==> config.mk <==
export PLATFORM = asap7
export DESIGN_NAME = multicycle_control
export DESIGN_NICKNAME = d
export VERILOG_FILES = /design/src/rtl/multicycle_control.sv
export SDC_FILE = /design/constraint.sdc
export NUM_CORES = 1
export LEC_CHECK = 0
export ABC_CLOCK_PERIOD_IN_PS = 635
export CAP_MARGIN = 10
export CORE_AREA = 1 1 8.3 8.5
export CORNER = BC
export DETAILED_ROUTE_END_ITERATION = 7
export DIE_AREA = 0 0 9.3 9.5
export DONT_BUFFER_PORTS = 1
export PLACE_DENSITY = 0.76
export SLEW_MARGIN = 20
export SYNTH_ARGS = -nofsm -noshare
export SYNTH_HDL_FRONTEND = slang
export SYNTH_SLANG_ARGS = --single-unit
==> constraint.sdc <==
# times in ps, capacitances in fF
create_clock -name clk -period 635 [get_ports clk]
set_input_delay 31.75 -clock clk [delete_from_list [all_inputs] [get_ports clk]]
set_output_delay 31.75 -clock clk [all_outputs]
set_load 2 [all_outputs]
==> src/rtl/multicycle_control.sv <==
// multicycle_control: Moore FSM sequencing a multi-cycle MIPS subset datapath with stall and fault handling
module multicycle_control #(
  parameter int TIMEOUT = 15,
  parameter int CNT_W   = 16
) (
  input  logic             clk,
  input  logic             reset,
  input  logic [5:0]       opcode,
  input  logic             mem_ready,
  output logic             pc_write,
  output logic             pc_write_cond,
  output logic [1:0]       pc_source,
  output logic             i_or_d,
  output logic             mem_read,
  output logic             mem_write,
  output logic             ir_write,
  output logic             reg_dst,
  output logic             reg_write,
  output logic             mem_to_reg,
  output logic             alu_src_a,
  output logic [1:0]       alu_src_b,
  output logic [1:0]       alu_op,
  output logic [3:0]       state,
  output logic             fault,
  output logic [1:0]       fault_code,
  output logic [CNT_W-1:0] instr_retired
);
  typedef enum logic [3:0] {
    S_RESET  = 4'd0,
    S_FETCH  = 4'd1,
    S_DECODE = 4'd2,
    S_MEMADR = 4'd3,
    S_MEMRD  = 4'd4,
    S_MEMWB  = 4'd5,
    S_MEMWR  = 4'd6,
    S_EXEC   = 4'd7,
    S_ALUWB  = 4'd8,
    S_BRANCH = 4'd9,
    S_JUMP   = 4'd10,
    S_FAULT  = 4'd15
  } state_t;
  localparam int WW = TIMEOUT > 1 ? $clog2(TIMEOUT) : 1;
  localparam logic [5:0] OP_R = 6'b000000, OP_LW = 6'b100011, OP_SW = 6'b101011;
  localparam logic [5:0] OP_BEQ = 6'b000100, OP_J = 6'b000010;
  state_t st, nx;
  logic [WW-1:0] wcnt;
  logic [1:0] fc_nx;
  logic wait_st, expired, retire;
  assign state   = st;
  assign fault   = st == S_FAULT;
  assign wait_st = st inside {S_FETCH, S_MEMRD, S_MEMWR};
  // a ready on the last allowed cycle still completes the access
  assign expired = wait_st && !mem_ready && wcnt == WW'(TIMEOUT - 1);
  assign retire  = nx == S_FETCH && st inside {S_MEMWB, S_MEMWR, S_ALUWB, S_BRANCH, S_JUMP};
  always_comb begin
    nx            = st;
    fc_nx         = fault_code;
    pc_write      = 1'b0;
    pc_write_cond = 1'b0;
    pc_source     = 2'b00;
    i_or_d        = 1'b0;
    mem_read      = 1'b0;
    mem_write     = 1'b0;
    ir_write      = 1'b0;
    reg_dst       = 1'b0;
    reg_write     = 1'b0;
    mem_to_reg    = 1'b0;
    alu_src_a     = 1'b0;
    alu_src_b     = 2'b00;
    alu_op        = 2'b00;
    case (st)
      S_RESET: nx = S_FETCH;
      S_FETCH: begin
        mem_read  = 1'b1;
        alu_src_b = 2'b01;
        ir_write  = mem_ready;
        pc_write  = mem_ready;
        nx        = mem_ready ? S_DECODE : expired ? S_FAULT : S_FETCH;
      end
      S_DECODE: begin
        alu_src_b = 2'b11;
        nx = (opcode == OP_LW || opcode == OP_SW) ? S_MEMADR :
             opcode == OP_R   ? S_EXEC :
             opcode == OP_BEQ ? S_BRANCH :
             opcode == OP_J   ? S_JUMP : S_FAULT;
        fc_nx = nx == S_FAULT ? 2'b01 : fault_code;
      end
      S_MEMADR: begin
        alu_src_a = 1'b1;
        alu_src_b = 2'b10;
        nx        = opcode == OP_SW ? S_MEMWR : S_MEMRD;
      end
      S_MEMRD: begin
        mem_read = 1'b1;
        i_or_d   = 1'b1;
        nx       = mem_ready ? S_MEMWB : expired ? S_FAULT : S_MEMRD;
      end
      S_MEMWB: begin
        reg_write  = 1'b1;
        mem_to_reg = 1'b1;
        nx         = S_FETCH;
      end
      S_MEMWR: begin
        mem_write = 1'b1;
        i_or_d    = 1'b1;
        nx        = mem_ready ? S_FETCH : expired ? S_FAULT : S_MEMWR;
      end
      S_EXEC: begin
        alu_src_a = 1'b1;
        alu_op    = 2'b10;
        nx        = S_ALUWB;
      end
      S_ALUWB: begin
        reg_write = 1'b1;
        reg_dst   = 1'b1;
        nx        = S_FETCH;
      end
      S_BRANCH: begin
        alu_src_a     = 1'b1;
        alu_op        = 2'b01;
        pc_write_cond = 1'b1;
        pc_source     = 2'b01;
        nx            = S_FETCH;
      end
      S_JUMP: begin
        pc_write  = 1'b1;
        pc_source = 2'b10;
        nx        = S_FETCH;
      end
      S_FAULT: nx = S_FAULT;
      default: nx = S_FAULT;
    endcase
    if (expired) fc_nx = 2'b10;
  end
  always_ff @(posedge clk) begin
    if (reset) begin
      st            <= S_RESET;
      wcnt          <= '0;
      fault_code    <= 2'b00;
      instr_retired <= '0;
    end else begin
      st            <= nx;
      wcnt          <= (wait_st && nx == st) ? wcnt + 1'b1 : '0;
      fault_code    <= fc_nx;
      instr_retired <= retire ? instr_retired + 1'b1 : instr_retired;
    end
  end
endmodule

==> asap7_excerpts/config.mk <==
# Some lines of asap7/config.mk
# A value set with ?= is a default, which the design's own settings replace.
export DONT_USE_CELLS          = *x1p*_ASAP7* *xp*_ASAP7*
export DONT_USE_CELLS          += SDF* ICG*
export PLACE_DENSITY ?= 0.60
export MIN_ROUTING_LAYER       ?= M2
export MIN_CLK_ROUTING_LAYER   ?= M4
export MAX_ROUTING_LAYER       ?= M7
==> asap7_excerpts/tech.lef <==
# Some lines of asap7/lef/asap7_tech_1x_201209.lef
LAYER M2
  TYPE ROUTING ;
  DIRECTION HORIZONTAL ;
  WIDTH 0.018 ;
  PITCH 0.045 0.036 ;
END M2
LAYER M3
  TYPE ROUTING ;
  DIRECTION VERTICAL ;
  PITCH 0.036 ;
  WIDTH 0.018 ;
END M3
LAYER M4
  TYPE ROUTING ;
  DIRECTION HORIZONTAL ;
  PITCH 0.048 ;
  WIDTH 0.024 ;
END M4
LAYER M5
  TYPE ROUTING ;
  DIRECTION VERTICAL ;
  PITCH 0.048 ;
  WIDTH 0.024 ;
END M5
LAYER M6
  TYPE ROUTING ;
  DIRECTION HORIZONTAL ;
  PITCH 0.064 ;
  WIDTH 0.032 ;
END M6
LAYER M7
  TYPE ROUTING ;
  DIRECTION VERTICAL ;
  PITCH 0.064 ;
  WIDTH 0.032 ;
  TYPE ROUTING ;
  DIRECTION VERTICAL ;
END M7
# Some lines of asap7/lef/asap7sc7p5t_28_R_1x_220121a.lef
SITE asap7sc7p5t
  CLASS CORE ;
  SIZE 0.054 BY 0.270 ;
END asap7sc7p5t
==> asap7_excerpts/setRC.tcl <==
# Some lines of asap7/setRC.tcl
# kohm/um and fF/um, for estimates until the routed wires are extracted.
set_layer_rc -layer M2 -resistance 4.62311E-02 -capacitance 1.84542E-01
set_layer_rc -layer M3 -resistance 3.63251E-02 -capacitance 1.53955E-01
set_layer_rc -layer M4 -resistance 2.03083E-02 -capacitance 1.89434E-01
set_layer_rc -layer M5 -resistance 1.93005E-02 -capacitance 1.71593E-01
set_layer_rc -layer M6 -resistance 1.18619E-02 -capacitance 1.76146E-01
set_layer_rc -layer M7 -resistance 1.25311E-02 -capacitance 1.47030E-01
set_wire_rc -signal -resistance 3.23151E-02 -capacitance 1.73323E-01
set_wire_rc -clock -resistance 5.13971E-02 -capacitance 1.44549E-01
==> asap7_excerpts/cells.lib <==
/* An excerpt, not the whole library; the values are those that the flow read. Cells: for some kinds
   of gate, the type with the most instances after synthesis of the first run. It also covers part
   of the worst setup path after layout of the first run. Delay tables are given for some arcs of
   that path. Units and nominal conditions, the same in each file, are given once. Other cells,
   attributes and tables are omitted. */
/* asap7/lib/NLDM/asap7sc7p5t_AO_RVT_FF_nldm_211120.lib.gz */
library (asap7sc7p5t_AO_RVT_FF_nldm_211120) {
  delay_model : table_lookup;
  capacitive_load_unit (1,ff);
  leakage_power_unit : "1pW";
  time_unit : "1ps";
  voltage_unit : "1V";
  nom_temperature : 0;
  nom_voltage : 0.77;
  operating_conditions (PVT_0P77V_0C) {
    process : 1;
    temperature : 0;
    voltage : 0.77;
  }
  cell (AO21x1_ASAP7_75t_R) {
    area : 0.08748;
    leakage_power () {
      value : 82.0151;
    }
    pin (Y) {
      direction : output;
      function : "(A1 * A2) + (B)";
    }
    pin (A1) {
      direction : input;
      capacitance : 0.620008;
    }
    pin (A2) {
      direction : input;
      capacitance : 0.634173;
    }
    pin (B) {
      direction : input;
      capacitance : 0.634463;
    }
  }
}
/* asap7/lib/NLDM/asap7sc7p5t_INVBUF_RVT_FF_nldm_220122.lib.gz */
library (asap7sc7p5t_INVBUF_RVT_FF_nldm_211120) {
  cell (INVx1_ASAP7_75t_R) {
    area : 0.04374;
    leakage_power () {
      value : 32.6162;
    }
    pin (Y) {
      direction : output;
      function : "!A";
    }
    pin (A) {
      direction : input;
      capacitance : 0.683716;
    }
  }
}
/* asap7/lib/NLDM/asap7sc7p5t_SIMPLE_RVT_FF_nldm_211120.lib.gz */
library (asap7sc7p5t_SIMPLE_RVT_FF_nldm_250407) {
  lu_table_template (delay_template_7x7) {
    variable_1 : input_net_transition;
    variable_2 : total_output_net_capacitance;
  }
  cell (AND3x1_ASAP7_75t_R) {
    area : 0.08748;
    cell_leakage_power : 64.4823;
    leakage_power () {
      value : 64.4823;
    }
    pin (Y) {
      direction : output;
      function : "(A * B * C)";
    }
    pin (A) {
      direction : input;
      capacitance : 0.653322;
    }
    pin (B) {
      direction : input;
      capacitance : 0.612447;
    }
    pin (C) {
      direction : input;
      capacitance : 0.645417;
    }
  }
  cell (NAND2x1_ASAP7_75t_R) {
    area : 0.08748;
    pin (Y) {
      direction : output;
      function : "(!A) + (!B)";
      timing () {
        related_pin : "B";
        timing_sense : negative_unate;
        timing_type : combinational;
        cell_rise (delay_template_7x7) {
          index_1 ("5, 10, 20, 40, 80, 160, 320");
          index_2 ("0.72, 1.44, 2.88, 5.76, 11.52, 23.04, 46.08");
          values ( \
            "6.22961, 8.31209, 12.2772, 19.9626, 35.14, 65.3641, 125.764", \
            "7.80387, 9.91639, 13.8902, 21.6295, 36.8554, 67.1283, 127.512", \
            "10.0462, 12.84, 17.2648, 25.0184, 40.2995, 70.6058, 131.058", \
            "13.3297, 16.99, 22.7989, 31.8865, 47.2529, 77.6117, 138.115", \
            "18.2496, 23.0692, 30.6842, 42.7136, 61.0688, 91.7357, 152.261", \
            "25.8527, 32.0535, 42.1948, 58.0262, 82.2779, 119.461, 180.477", \
            "38.1517, 46.3585, 59.5284, 80.5217, 112.785, 161.697, 236.168" \
          );
        }
      }
    }
    pin (A) {
      direction : input;
      capacitance : 1.07898;
    }
    pin (B) {
      direction : input;
      capacitance : 1.08055;
    }
  }
  cell (OR3x1_ASAP7_75t_R) {
    area : 0.08748;
    cell_leakage_power : 72.8067;
    leakage_power () {
      value : 72.8067;
    }
    pin (Y) {
      direction : output;
      function : "(A) + (B) + (C)";
    }
    pin (A) {
      direction : input;
      capacitance : 0.653695;
    }
    pin (B) {
      direction : input;
      capacitance : 0.613187;
    }
    pin (C) {
      direction : input;
      capacitance : 0.646268;
    }
  }
  cell (OR5x1_ASAP7_75t_R) {
    area : 0.11664;
    pin (Y) {
      direction : output;
      function : "(A) + (B) + (C) + (D) + (E)";
      timing () {
        related_pin : "C";
        timing_sense : positive_unate;
        timing_type : combinational;
        cell_fall (delay_template_7x7) {
          index_1 ("5, 10, 20, 40, 80, 160, 320");
          index_2 ("0.72, 1.44, 2.88, 5.76, 11.52, 23.04, 46.08");
          values ( \
            "29.7342, 32.9143, 38.0693, 46.563, 61.2939, 88.5743, 141.993", \
            "30.6795, 33.8577, 39.0094, 47.5047, 62.2355, 89.54, 142.947", \
            "32.4741, 35.6496, 40.7989, 49.2955, 64.0319, 91.3211, 144.733", \
            "35.7405, 38.9704, 44.1566, 52.6885, 67.4474, 94.7496, 148.139", \
            "40.6715, 43.9765, 49.3429, 58.0988, 73.124, 100.549, 154.001", \
            "48.8954, 52.3934, 57.9426, 66.8773, 82.0493, 109.69, 163.447", \
            "62.9215, 66.7393, 72.7266, 82.1166, 97.534, 125.382, 179.063" \
          );
        }
      }
    }
    pin (A) {
      direction : input;
      capacitance : 0.56734;
    }
    pin (B) {
      direction : input;
      capacitance : 0.522478;
    }
    pin (C) {
      direction : input;
      capacitance : 0.520474;
    }
    pin (D) {
      direction : input;
      capacitance : 0.52088;
    }
    pin (E) {
      direction : input;
      capacitance : 0.561649;
    }
  }
}
/* asap7/lib/NLDM/asap7sc7p5t_SEQ_RVT_FF_nldm_220123.lib */
library (asap7sc7p5t_SEQ_RVT_FF_nldm_220123) {
  lu_table_template (delay_template_7x7) {
    variable_1 : input_net_transition;
    variable_2 : total_output_net_capacitance;
  }
  cell (DFFHQNx1_ASAP7_75t_R) {
    area : 0.2916;
    leakage_power () {
      value : 150.698;
    }
    pin (QN) {
      direction : output;
      function : "IQN";
      timing () {
        related_pin : "CLK";
        timing_sense : non_unate;
        timing_type : rising_edge;
        cell_rise (delay_template_7x7) {
          index_1 ("5, 10, 20, 40, 80, 160, 320");
          index_2 ("0.72, 1.44, 2.88, 5.76, 11.52, 23.04, 46.08");
          values ( \
            "33.7549, 37.0862, 42.5329, 51.6495, 67.6078, 98.0141, 158.312", \
            "35.3278, 38.6193, 44.0722, 53.2093, 69.1807, 99.5755, 159.863", \
            "37.8917, 41.225, 46.6707, 55.7888, 71.7458, 102.15, 162.447", \
            "41.5975, 44.9369, 50.3807, 59.4977, 75.4545, 105.863, 166.15", \
            "46.4214, 49.7606, 55.2055, 64.3239, 80.2705, 110.691, 170.977", \
            "52.6827, 56.0193, 61.4665, 70.5944, 86.5556, 116.977, 177.287", \
            "60.1412, 63.481, 68.9239, 78.0464, 94.0076, 124.42, 184.711" \
          );
        }
      }
    }
    pin (CLK) {
      direction : input;
      capacitance : 0.52201;
    }
    pin (D) {
      direction : input;
      capacitance : 0.62135;
    }
    ff (IQN,IQNN) {
      clocked_on : "CLK";
      next_state : "!D";
    }
  }
}
Word-level counts from Yosys, hierarchy flattened:

Index checks and enable logic that the tools add are counted.

* register bits after elaboration: 26
* word-level logic and storage cells: 76
* output and inout port bits: 39

* bitwise gates (word level): 1
* reductions and logical operators: 21
* $add $sub $neg: 2
* equal/unequal tests: 19
* mux-type cells: 28

Operators by type and width (number)
* $mux 4: 8
* $pmux 4 s7: 1
* $eq 4x4->1 const B: 6
* $add 16x1->16 const B: 1
* $eq 4x3->1 const B: 4
* $eq 6x6->1 const B: 2
* $reduce_or 2->1: 5
* $mux 1: 9
* $eq 4x1->1 const B: 2
* $eq 4x2->1 const B: 2
* $mux 2: 4
* $pmux 2 s2: 2
* $eq 6x2->1 const B: 1
* $eq 6x3->1 const B: 1
* $logic_not 6->1: 1
* $mux 3: 2
* $pmux 2 s3: 1
* $reduce_bool 5->1: 1
* $reduce_or 5->1: 1
* $add 4x1->4 const B: 1
* $eq 4x4->1: 1
* $logic_and 1x1->1: 4
* $logic_not 4->1: 1
* $reduce_and 2->1: 2
* other kinds (7): 8

Depth between registers and ports, before layout:

Gate-level depths: netlist of the first run.

* word-level depth: 11
* depth in mapped cells: 8
* depth with buffers taken out: 6

Worst setup path after synthesis of the first run:

Ideal clock, no wire load.

* path kind: register to register
* start: reg instr_retired[0]
* end: reg instr_retired[13]
* buffers on the path: 0
* setup time: 15.2 ps
* setup slack: 409.9 ps
* arrival time: 209.9 ps
* data required time: 619.8 ps
* cell stages (with the launch flop): 7
* path through: DFFHQNx1 -> OR4x1 -> OR4x1 -> OR3x2 -> OR5x1 -> NAND2x1 -> OA211x2

* word-level cells in the longest chain between the ends: 1

RTL lines
* start, declared: line 26 `output logic [CNT_W-1:0] instr_retired`
* start signal, assigned: line 145 `instr_retired <= retire ? instr_retired + 1'b1 : instr_retired;`
* $add 16x1->16: line 145

No other way between the ends.
A chain may end at the register's enable or synchronous reset.

Final worst setup path of the first run:

* start: reg st[3] (netlist: state[3])
* end: reg instr_retired[8]

* word-level cells in the longest chain between the ends: 9

RTL lines
* start, declared: line 45 `state_t st, nx;`
* start signal, assigned: line 142 `st <= nx;`
* $eq 4x1->1, or another cell as far along: line 51, 71
* $reduce_bool 3->1: line 51 `assign wait_st = st inside {S_FETCH, S_MEMRD, S_MEMWR};`
* $logic_and 1x1->1 (2 in a row): line 53 `assign expired = wait_st && !mem_ready && wcnt == WW'(TIMEOUT - 1);`
* $mux 4, on equally long branches (2 in a row): line 96, 106, 78
* $pmux 4 s7: line 71 `case (st)`
* $eq 4x1->1: line 54 `assign retire = nx == S_FETCH && st inside {S_MEMWB, S_MEMWR, S_ALUWB, S_BRANCH, S_JUMP};`
* $logic_and 1x1->1 *: line 54

Mark *: on every way between the ends. The rest lies on a longest branch, timed or not.

Use of the excerpt's cells after synthesis of the first run:

Instances and area
* INVx1: number 30, total area 1.312 um2
* DFFHQNx1: number 26, total area 7.582 um2
* AND3x1: number 17, total area 1.487 um2
* OR3x1: number 13, total area 1.137 um2
* AO21x1: number 11, total area 0.962 um2
* NAND2x1: number 10, total area 0.875 um2
* OR5x1: number 5, total area 0.583 um2
* other types (28): number 106, total area 11.489 um2
* total: number 218, total area 25.428 um2

Slew, load and delay along the final worst setup path of the first run:

Extracted parasitics: loads include the wires, and delays are computed at the effective capacitance, not at the whole load.

* path kind: register to register
* clock arrival at the launching flip-flop: 37.1 ps

Arc by arc
* DFFHQNx1: arc CLK to QN, edge in and out rise to rise, input wire delay 0.0 ps, slew at the input 32.5 ps, fanout 14, load capacitance 11.55 fF, arc delay 73.8 ps, output arrival 110.9 ps
* INVx2: arc A to Y, edge in and out rise to fall, input wire delay 0.8 ps, slew at the input 77.4 ps, fanout 9, load capacitance 8.71 fF, arc delay 28.7 ps, output arrival 140.4 ps
* OR5x1: arc C to Y, edge in and out fall to fall, input wire delay 0.7 ps, slew at the input 40.9 ps, fanout 4, load capacitance 3.93 fF, arc delay 47.3 ps, output arrival 188.3 ps
* AO32x1: arc A3 to Y, edge in and out fall to fall, input wire delay 0.3 ps, slew at the input 29.1 ps, fanout 4, load capacitance 3.22 fF, arc delay 34.6 ps, output arrival 223.2 ps
* NAND2x1: arc B to Y, edge in and out fall to rise, input wire delay 0.3 ps, slew at the input 21.9 ps, fanout 13, load capacitance 11.26 fF, arc delay 39.5 ps, output arrival 263.1 ps
* OR5x1: arc C to Y, edge in and out rise to rise, input wire delay 1.8 ps, slew at the input 75.2 ps, fanout 1, load capacitance 0.70 fF, arc delay 26.9 ps, output arrival 291.8 ps
* AND3x1: arc B to Y, edge in and out rise to rise, input wire delay 0.1 ps, slew at the input 8.9 ps, fanout 1, load capacitance 0.67 fF, arc delay 17.3 ps, output arrival 309.2 ps

* arrival time: 309.2 ps
* data required time: 665.1 ps
* setup slack: 355.9 ps

==> flow_summary.ini, run 1 <==
[critical_path]
startpoint_type = flip-flop
endpoint_kind = flip-flop
endpoint = instr_retired[8]$_SDFFE_PP0P_
r2r_slack_ps = 356
cp_max_fo = 14
crit_type = flip-flop to flip-flop
cp.arrival_ps = 309
rr_startpoint = state[3]$_SDFF_PP0_
worstReg2RegEnd = instr_retired[8]$_SDFFE_PP0P_
r2r_cells = 6
cp-startpoint = state[3]$_SDFF_PP0_
cp.required_ps = 665

[pwr]
internal-power_mw = 0.0911
ir_worst_vdd_v = 0.00172
pwr-share-comb = 0.276
p_clk_frac = 0.213
pwr-share-seq = 0.511
power_density_mw_per_mm2 = 5310
power.switching_mw = 0.0487
swShare = 0.348
power_leakage_nw = 16.0

[synthesis]
synth_cells = 218
synth_fp_nets = 227
yosysWarnings = 1
yosys.cell_count.top_type = INVx1
synthArstFlopShare = 0
netlist_area_um2 = 25.4
ys_ff_latch = 26
ys_types = 35
avgSynthCellArea_um2 = 0.117
synth_top_area_frac = 0.298
seq_area_frac_synth = 0.298
synth.area.top_cells = DFFHQNx1, AND3x1, INVx1, AND2x2, OR3x1
yosysTopAreaCell = DFFHQNx1
ys_top_cells_by_count = INVx1, DFFHQNx1, AND3x1
synth_ff_type = DFFHQNx1

[timing]
rsz0062_at_grt = no
drv_slew = 0
fin_crit_ps = 279
worstMarginPinSlew_ps = 89.8
max_slew_margin = 0.720
setup_viol = 0
final-hold-violation-count = 0
clock.fmax_mhz = 3580
fin_skew_ps = 3.44
fin_tns_setup_ps = 0
finalCritPeriodShare = 0.439

[routing]
via_count = 1857
drc_errors = 0
routed_wl_um = 471
drt_pass1_iterations = 3
wire_per_inst_um = 1.78
dr_wl_m4_um = 45
via_per_inst = 7.03
drtIter0Drc = 90
m3_length_um = 217
ant_nets = 0
wirelength_m2_um = 179

[run]
drv_cap = 0

[grt]
grt_max_degree = 17
grt_use_total = 0.0646
grt_pass1_vias = 1732
grt_overflow = 0
grt_pass1_wl_um = 763

[place]
gp_congestion = 0.510
place_inst = 259
dp_hpwl_um = 358
port-buffer-count = 0
placed_area_um2 = 25.9

[min_path]
hold_path.class = primary input to flip-flop

[final_layout]
area_growth_pct = 3.61
nNetsFinal = 220
finalInstanceArea_um2 = 26.3
drive_gt1_frac = 0.252
antenna_cells = 0
layoutNonFillerInstCount = 264

[outcome]
outcome = complete, no violations

[floorplan]
die_x_um = 9.30
die_area_um2 = 88.4
initial_core_util = 0.482
fp.dieH_um = 9.50
design.core.area_um2 = 52.8
rows = 27
ios = 48

[clock_network]
cts_tree = built
cts_setup_buffers = 0
clock_latency_ps = 38
cts_made_buffers = 3
cts_max_level = 1
clockBufferDepth = 2
cts.repair.resized = 0
cts.clk_slew.worst_paths_ps = 35
cts_root_buf = BUFx2
cts_hold_buf = 1
clock_sinks = 26
[per-layer routing]
| metal | track usage | vias to the layer above | part of all wire |
|---|---|---|---|
| M1 | - | 735 | - |
| M2 | 0.139 | 978 | 0.38 |
| M3 | 0.133 | 107 | 0.46 |
| M4 | 0.0239 | 37 | 0.096 |
| M5 | 0.0162 | 0 | 0.062 |
| M6 | 0 | 0 | 0 |
| M7 | 0 | - | 0 |
[critical path, stage by stage (launching register included)]
cell	delay, ps
DFFHQNx1	74
INVx2	29
OR5x1	47
AO32x1	35
NAND2x1	40
OR5x1	27
AND3x1	17
[worst min-delay path by stage]
stage / startpoint / end / slack (ps) / depth (start not counted)
6_report: reset / instr_retired[9]$_SDFFE_PP0P_ / 9 / 2
5_1_grt: reset / instr_retired[9]$_SDFFE_PP0P_ / 9 / 2
4_1_cts: reset / instr_retired[9]$_SDFFE_PP0P_ / 9 / 2
3_5_place_dp: reset / instr_retired[9]$_SDFFE_PP0P_ / 28 / 1
3_3_place_gp: reset / state[3]$_SDFF_PP0_ / 28 / 1
2_1_floorplan: instr_retired[5]$_SDFFE_PP0P_ / instr_retired[5]$_SDFFE_PP0P_ / 37 / 1
[logic make-up after synthesis]
group | share of synthesized area
compound gates | 0.212
xor+xnor | 0.0321
buf+inv | 0.103
flops | 0.298
simple gates | 0.355
[per-stage QoR]
step	power [mW]	hold WS [ps]	setup slack [ps]	utilization
5_1_grt	0.144	9.34	347	0.499
3_3_place_gp	0.112	28.0	360	0.492
4_1_cts	0.140	9.39	357	0.499
2_1_floorplan	0.113	37.2	410	-
3_5_place_dp	0.112	28.1	358	0.492
6_report	0.140	8.59	356	0.499
[power by group through the flow]
stage,combinational (mW),sequential (mW),clock (mW)
after floorplan,0.0435,0.0692,0
after global placement,0.0381,0.0738,0
after detailed placement,0.0381,0.0738,0
after CTS,0.0388,0.0714,0.0298
after global routing,0.0405,0.0718,0.0315
final,0.0386,0.0714,0.0298
[sequential cells by signal, summed over array words and instances, names as in the netlist]
signal / count
instr_retired: 16
wcnt: 4
state: 4
fault_code: 2
[final cells by class]
cell class / count / area (um^2)
Inverter: 34 / 1.55
Tap cell: 54 / 1.57
Fill cell: 289 / 26.4
Multi-Input combinational cell: 145 / 15.2
Clock buffer: 4 / 0.335
Timing Repair Buffer: 1 / 0.0729
Sequential cell: 26 / 7.58
[layout by cell type, fill, tap and decap left out, types with 5 or more instances in the layout]
| cell | count |
|---|---|
| DFFHQNx1 | 26 |
| OR3x1 | 13 |
| OA211x2 | 7 |
| OAI21x1 | 8 |
| OR2x2 | 6 |
| AND3x1 | 17 |
| AND2x2 | 13 |
| AO21x1 | 11 |
| AOI21x1 | 7 |
| OR4x1 | 6 |
| INVx1 | 30 |
| OR5x1 | 5 |
| NOR2x1 | 7 |
| AND4x1 | 7 |
| OA21x2 | 6 |
| NAND2x1 | 10 |
Note: power is estimated with default switching activity, not from simulation.
==> run 2: changes to the inputs <==
ABC_CLOCK_PERIOD_IN_PS = 270   (was 635)
clock period = 270 ps   (was 635 ps; I/O delays follow)
==> run 2 against run 1 <==
Utilization up 1.4 points. Routed wire length up 1.9%. Largest cell class unchanged. Die area unchanged. Clock skew up 2.0 ps. Register-to-register slack worse by 330 ps. Clock power up 110%. Design area up 2.7%. Total power up 140%. Critical path depth up 2. Worst hold slack worse by 8.3 ps.
==> flow_summary.ini, run 2 (synthesis gave the netlist of run 1 again) <==
[timing]
worstMarginPinSlew_ps = 74.3
final-hold-violation-count = 0
fin_skew_ps = 5.47
rsz0062_at_grt = no
setup_viol = 0
fin_tns_setup_ps = 0
max_slew_margin = 0.768
finalCritPeriodShare = 0.919
fin_ws_ps = 21.7
clock.fmax_mhz = 4030
fin_crit_ps = 248
holdWs_ps = 0.252
drv_slew = 0

[final_layout]
antenna_cells = 0
area_growth_pct = 6.42
largest_reg_flops = 16
top_register = instr_retired
finalInstanceArea_um2 = 27.1
drive_gt1_frac = 0.283
nNetsFinal = 229
n_fill_cell = 314
final_common_cell = INVx1
final_cell_mix = INVx1, DFFHQNx1, AND3x1, AND2x2, OR3x1
final_util = 0.513
layoutNonFillerInstCount = 273

[critical_path]
endpoint_kind = flip-flop
crit_type = flip-flop to flip-flop
cp.required_ps = 302
worstReg2RegEnd = instr_retired[9]$_SDFFE_PP0P_
cp.arrival_ps = 281
r2r_cells = 8
startpoint_type = flip-flop
rr_startpoint = wcnt[1]$_SDFF_PP0_
cp_max_fo = 10
r2r_slack_ps = 22

[floorplan]
initial_core_util = 0.482
rows = 27
die_area_um2 = 88.4
design.core.area_um2 = 52.8
die_x_um = 9.30
ios = 48
fp.dieH_um = 9.50

[grt]
grt_max_degree = 16
grt_pass1_vias = 1762
grt_pass1_wl_um = 788
grt_use_total = 0.0670
grt_overflow = 0

[clock_network]
cts_hold_buf = 3
cts_max_level = 1
cts.clk_slew.worst_paths_ps = 36
cts_tree = built
cts_root_buf = BUFx2
clockBufferDepth = 2
clock_sinks = 26
cts_made_buffers = 3
cts.repair.resized = 0
clock_latency_ps = 39
cts_setup_buffers = 0

[routing]
drtIter0Drc = 52
drt_pass1_iterations = 3
routed_wl_um = 480
ant_nets = 0
via_count = 1880
drc_errors = 0
via_per_inst = 6.89
wire_per_inst_um = 1.76

[pwr]
power_density_mw_per_mm2 = 12200
power_leakage_nw = 16.8
pwr-share-seq = 0.482
p_total_mw = 0.330
ir_worst_vdd_v = 0.00370
pwr-share-comb = 0.324
p_clk_frac = 0.193
swShare = 0.355
power.switching_mw = 0.117
internal-power_mw = 0.213

[place]
port-buffer-count = 0
dp_hpwl_um = 373
gp_congestion = 0.500
place_inst = 266
placed_area_um2 = 26.6
place_ws_ps = 35.6

[outcome]
outcome = complete, no violations

[min_path]
min_to = instr_retired[12]$_SDFFE_PP0P_
hold_path.class = primary input to flip-flop
worstHoldStart = reset
hold_depth = 2

[run]
drv_cap = 0
-- run 2: changes by cell type in the layout (fill, tap and decap cells not counted), sizes merged --
cell / delta
INV: +1
BUF: +8
-- run 2: routing by layer --
| metal | vias to the layer above | GRT usage | wire length [um] |
|---|---|---|---|
| M7 | - | 0 | 0 |
| M6 | 0 | 0 | 0 |
| M5 | 0 | 0.0147 | 28 |
| M4 | 40 | 0.0299 | 42 |
| M3 | 99 | 0.140 | 230 |
| M2 | 988 | 0.139 | 179 |
| M1 | 753 | - | - |
-- run 2: cell type report --
class / instances / area [um^2] / area share
sequential: 26 / 7.58 / 0.280
inverter: 34 / 1.55 / 0.0571
tap: 54 / 1.57 / 0.0582
clock inverter: 1 / 0.0729 / 0.00269
multi-input combinational: 145 / 15.2 / 0.563
timing repair buffer: 10 / 0.831 / 0.0307
clock buffer: 3 / 0.219 / 0.00808
-- run 2: worst max path at each step --
stage	start	to	slack, ps	cells after the start
final	wcnt[1]$_SDFF_PP0_	instr_retired[9]$_SDFFE_PP0P_	22	8
after global routing	wcnt[1]$_SDFF_PP0_	instr_retired[9]$_SDFFE_PP0P_	14	8
after CTS	wcnt[1]$_SDFF_PP0_	instr_retired[9]$_SDFFE_PP0P_	23	8
after detailed placement	wcnt[1]$_SDFF_PP0_	instr_retired[10]$_SDFFE_PP0P_	36	7
after global placement	instr_retired[0]$_SDFFE_PP0P_	instr_retired[13]$_SDFFE_PP0P_	36	6
after floorplan	instr_retired[0]$_SDFFE_PP0P_	instr_retired[13]$_SDFFE_PP0P_	45	6
-- run 2: power by group through the flow --
stage | clock network, mW | registers [mW] | logic [mW]
after global placement | 0 | 0.165 | 0.105
after global routing | 0.0674 | 0.160 | 0.112
after CTS | 0.0652 | 0.159 | 0.108
after detailed placement | 0 | 0.165 | 0.105
after floorplan | 0 | 0.163 | 0.102
final | 0.0638 | 0.159 | 0.107
-- run 2: worst max-delay path: stages (launching register included) --
cell and delay, ps:
DFFHQNx1 50, OR2x2 23, OR5x1 44, AO32x1 35, NAND2x1 32, BUFx3 24, OAI21x1 8, AOI21x1 9
BUFx2 15
==> run 3: changes to the inputs <==
--- a/config.mk
+++ b/config.mk
@@ -9,6 +9,6 @@
 export CAP_MARGIN = 10
-export CORE_AREA = 1 1 8.3 8.5
+export CORE_AREA = 1 1 9.7 7.3
 export CORNER = BC
 export DETAILED_ROUTE_END_ITERATION = 7
-export DIE_AREA = 0 0 9.3 9.5
+export DIE_AREA = 0 0 10.7 8.3
 export DONT_BUFFER_PORTS = 1
--- a/constraint.sdc
+++ b/constraint.sdc
@@ -4,2 +4,2 @@
 set_output_delay 13.5 -clock clk [all_outputs]
-set_load 2 [all_outputs]
+set_load 0.5 [all_outputs]
==> run 3 against run 2 <==
Design area is 0.59% lower. Via count rose by 0.32%. First-iteration DRC count down 56%. Sequential cell count stayed put. Register-to-register slack better by 8 ps. Routed wire length rose by 5.0%. Clock skew fell by 0.066 ps. Sequential power about the same. Sequential share of layout area is 0.17 points higher. Worst hold slack gained 0.53 ps. Critical path type unchanged. Largest power group unchanged. Highest routed layer unchanged.
==> flow_summary.ini, run 3 (synthesis gave the netlist of run 1 again) <==
[place]
placed_area_um2 = 26.3
place_ws_ps = 35.6
port-buffer-count = 0
dp_hpwl_um = 380
gp_congestion = 0.549
place_inst = 258

[critical_path]
endpoint = instr_retired[14]$_SDFFE_PP0P_
r2r_cells = 6
r2r_slack_ps = 29
crit_type = flip-flop to flip-flop
rr_startpoint = instr_retired[1]$_SDFFE_PP0P_
endpoint_kind = flip-flop
cp.required_ps = 297
cp_max_fo = 5
cp.arrival_ps = 267
startpoint_type = flip-flop
cp-startpoint = instr_retired[1]$_SDFFE_PP0P_
worstReg2RegEnd = instr_retired[14]$_SDFFE_PP0P_

[final_layout]
top_register = instr_retired
final_common_cell = INVx1
antenna_cells = 0
layoutNonFillerInstCount = 266
multiInputGateArea_um2 = 15.2
largest_reg_flops = 16
finalInstanceArea_um2 = 26.9
seq_area_um2 = 7.58
n_fill_cell = 292
final_util = 0.501
area_growth_pct = 5.79
drive_gt1_frac = 0.286
nNetsFinal = 230
final_cell_mix = INVx1, DFFHQNx1, AND3x1, AND2x2, OR3x1

[grt]
grt_max_degree = 16
grt_overflow = 0
grt_pass1_wl_um = 805
grt_pass1_vias = 1720
grt_use_total = 0.0702

[timing]
max_slew_margin = 0.770
finalCritPeriodShare = 0.891
drv_slew = 0
fin_ws_ps = 29.4
fin_tns_setup_ps = 0
clock.fmax_mhz = 4160
holdWs_ps = 0.786
rsz0062_at_grt = no
fin_skew_ps = 5.40
worstMarginPinSlew_ps = 73.7
setup_viol = 0
final-hold-violation-count = 0
fin_crit_ps = 241

[pwr]
power_density_mw_per_mm2 = 12100
p_total_mw = 0.324
ir_worst_vdd_v = 0.00429
power_leakage_nw = 16.9

[clock_network]
cts_root_buf = BUFx2
cts.repair.resized = 0
cts_tree = built
clockBufferDepth = 2
clock_sinks = 26
cts.clk_slew.worst_paths_ps = 36
cts_made_buffers = 3
cts_max_level = 1
cts_setup_buffers = 0
clock_latency_ps = 39

[routing]
via_per_inst = 7.09
routed_wl_um = 504
wire_per_inst_um = 1.89
via_count = 1886
drt_pass1_iterations = 4
ant_nets = 0
drtIter0Drc = 23
drc_errors = 0

[floorplan]
die_x_um = 10.7
initial_core_util = 0.474
ios = 48
design.core.area_um2 = 53.7
rows = 23
fp.dieH_um = 8.30
die_area_um2 = 88.8

[min_path]
hold_path.class = primary input to flip-flop

[outcome]
outcome = complete, no violations

[run]
drv_cap = 0
[run 3: worst min path at each step]
stage,startpoint,cells past startpoint,slack [ps],end
3_3_place_gp,reset,1,9,instr_retired[10]$_SDFFE_PP0P_
5_1_grt,reset,2,2,instr_retired[7]$_SDFFE_PP0P_
3_5_place_dp,reset,1,9,instr_retired[10]$_SDFFE_PP0P_
4_1_cts,reset,2,0.6,instr_retired[4]$_SDFFE_PP0P_
6_report,reset,2,0.8,instr_retired[4]$_SDFFE_PP0P_
2_1_floorplan,reset,2,31,state[3]$_SDFF_PP0_
[run 3: worst max-delay path: stages, from the launching register on]
cell and delay, ps:
DFFHQNx1 53, OR4x1 36, OR4x1 37, OR3x2 32
OR4x1 34, OR3x1 24, AOI21x1 9
[run 3: power breakdown]
part | total (mW) | switching [mW] | internal, mW
Clock | 0.0644 | 0.0469 | 0.0175
Combinational | 0.0991 | 0.0560 | 0.0430
Sequential | 0.161 | 0.00843 | 0.153
Total | 0.324 | 0.111 | 0.213
[run 3: per-layer routing]
metal,global-route usage,wire [um],share of wire
M2,0.172,212,0.42
M6,0,0,0
M3,0.124,209,0.41
M7,0,0,0
M4,0.0320,58,0.12
M5,0.0152,24,0.048
[run 3: repair_timing]
action,in CTS,in global routing
hold buffers,4,0
endpoints found under the hold margin,8,0
endpoints found under the setup margin,0,0
[run 3: final cells by class]
class	count	share of cell area
Timing Repair Buffer	11	0.0336
Sequential cell	26	0.282
Tap cell	46	0.0499
Clock inverter	1	0.00271
Clock buffer	3	0.00813
Multi-Input combinational cell	145	0.566
Inverter	34	0.0575
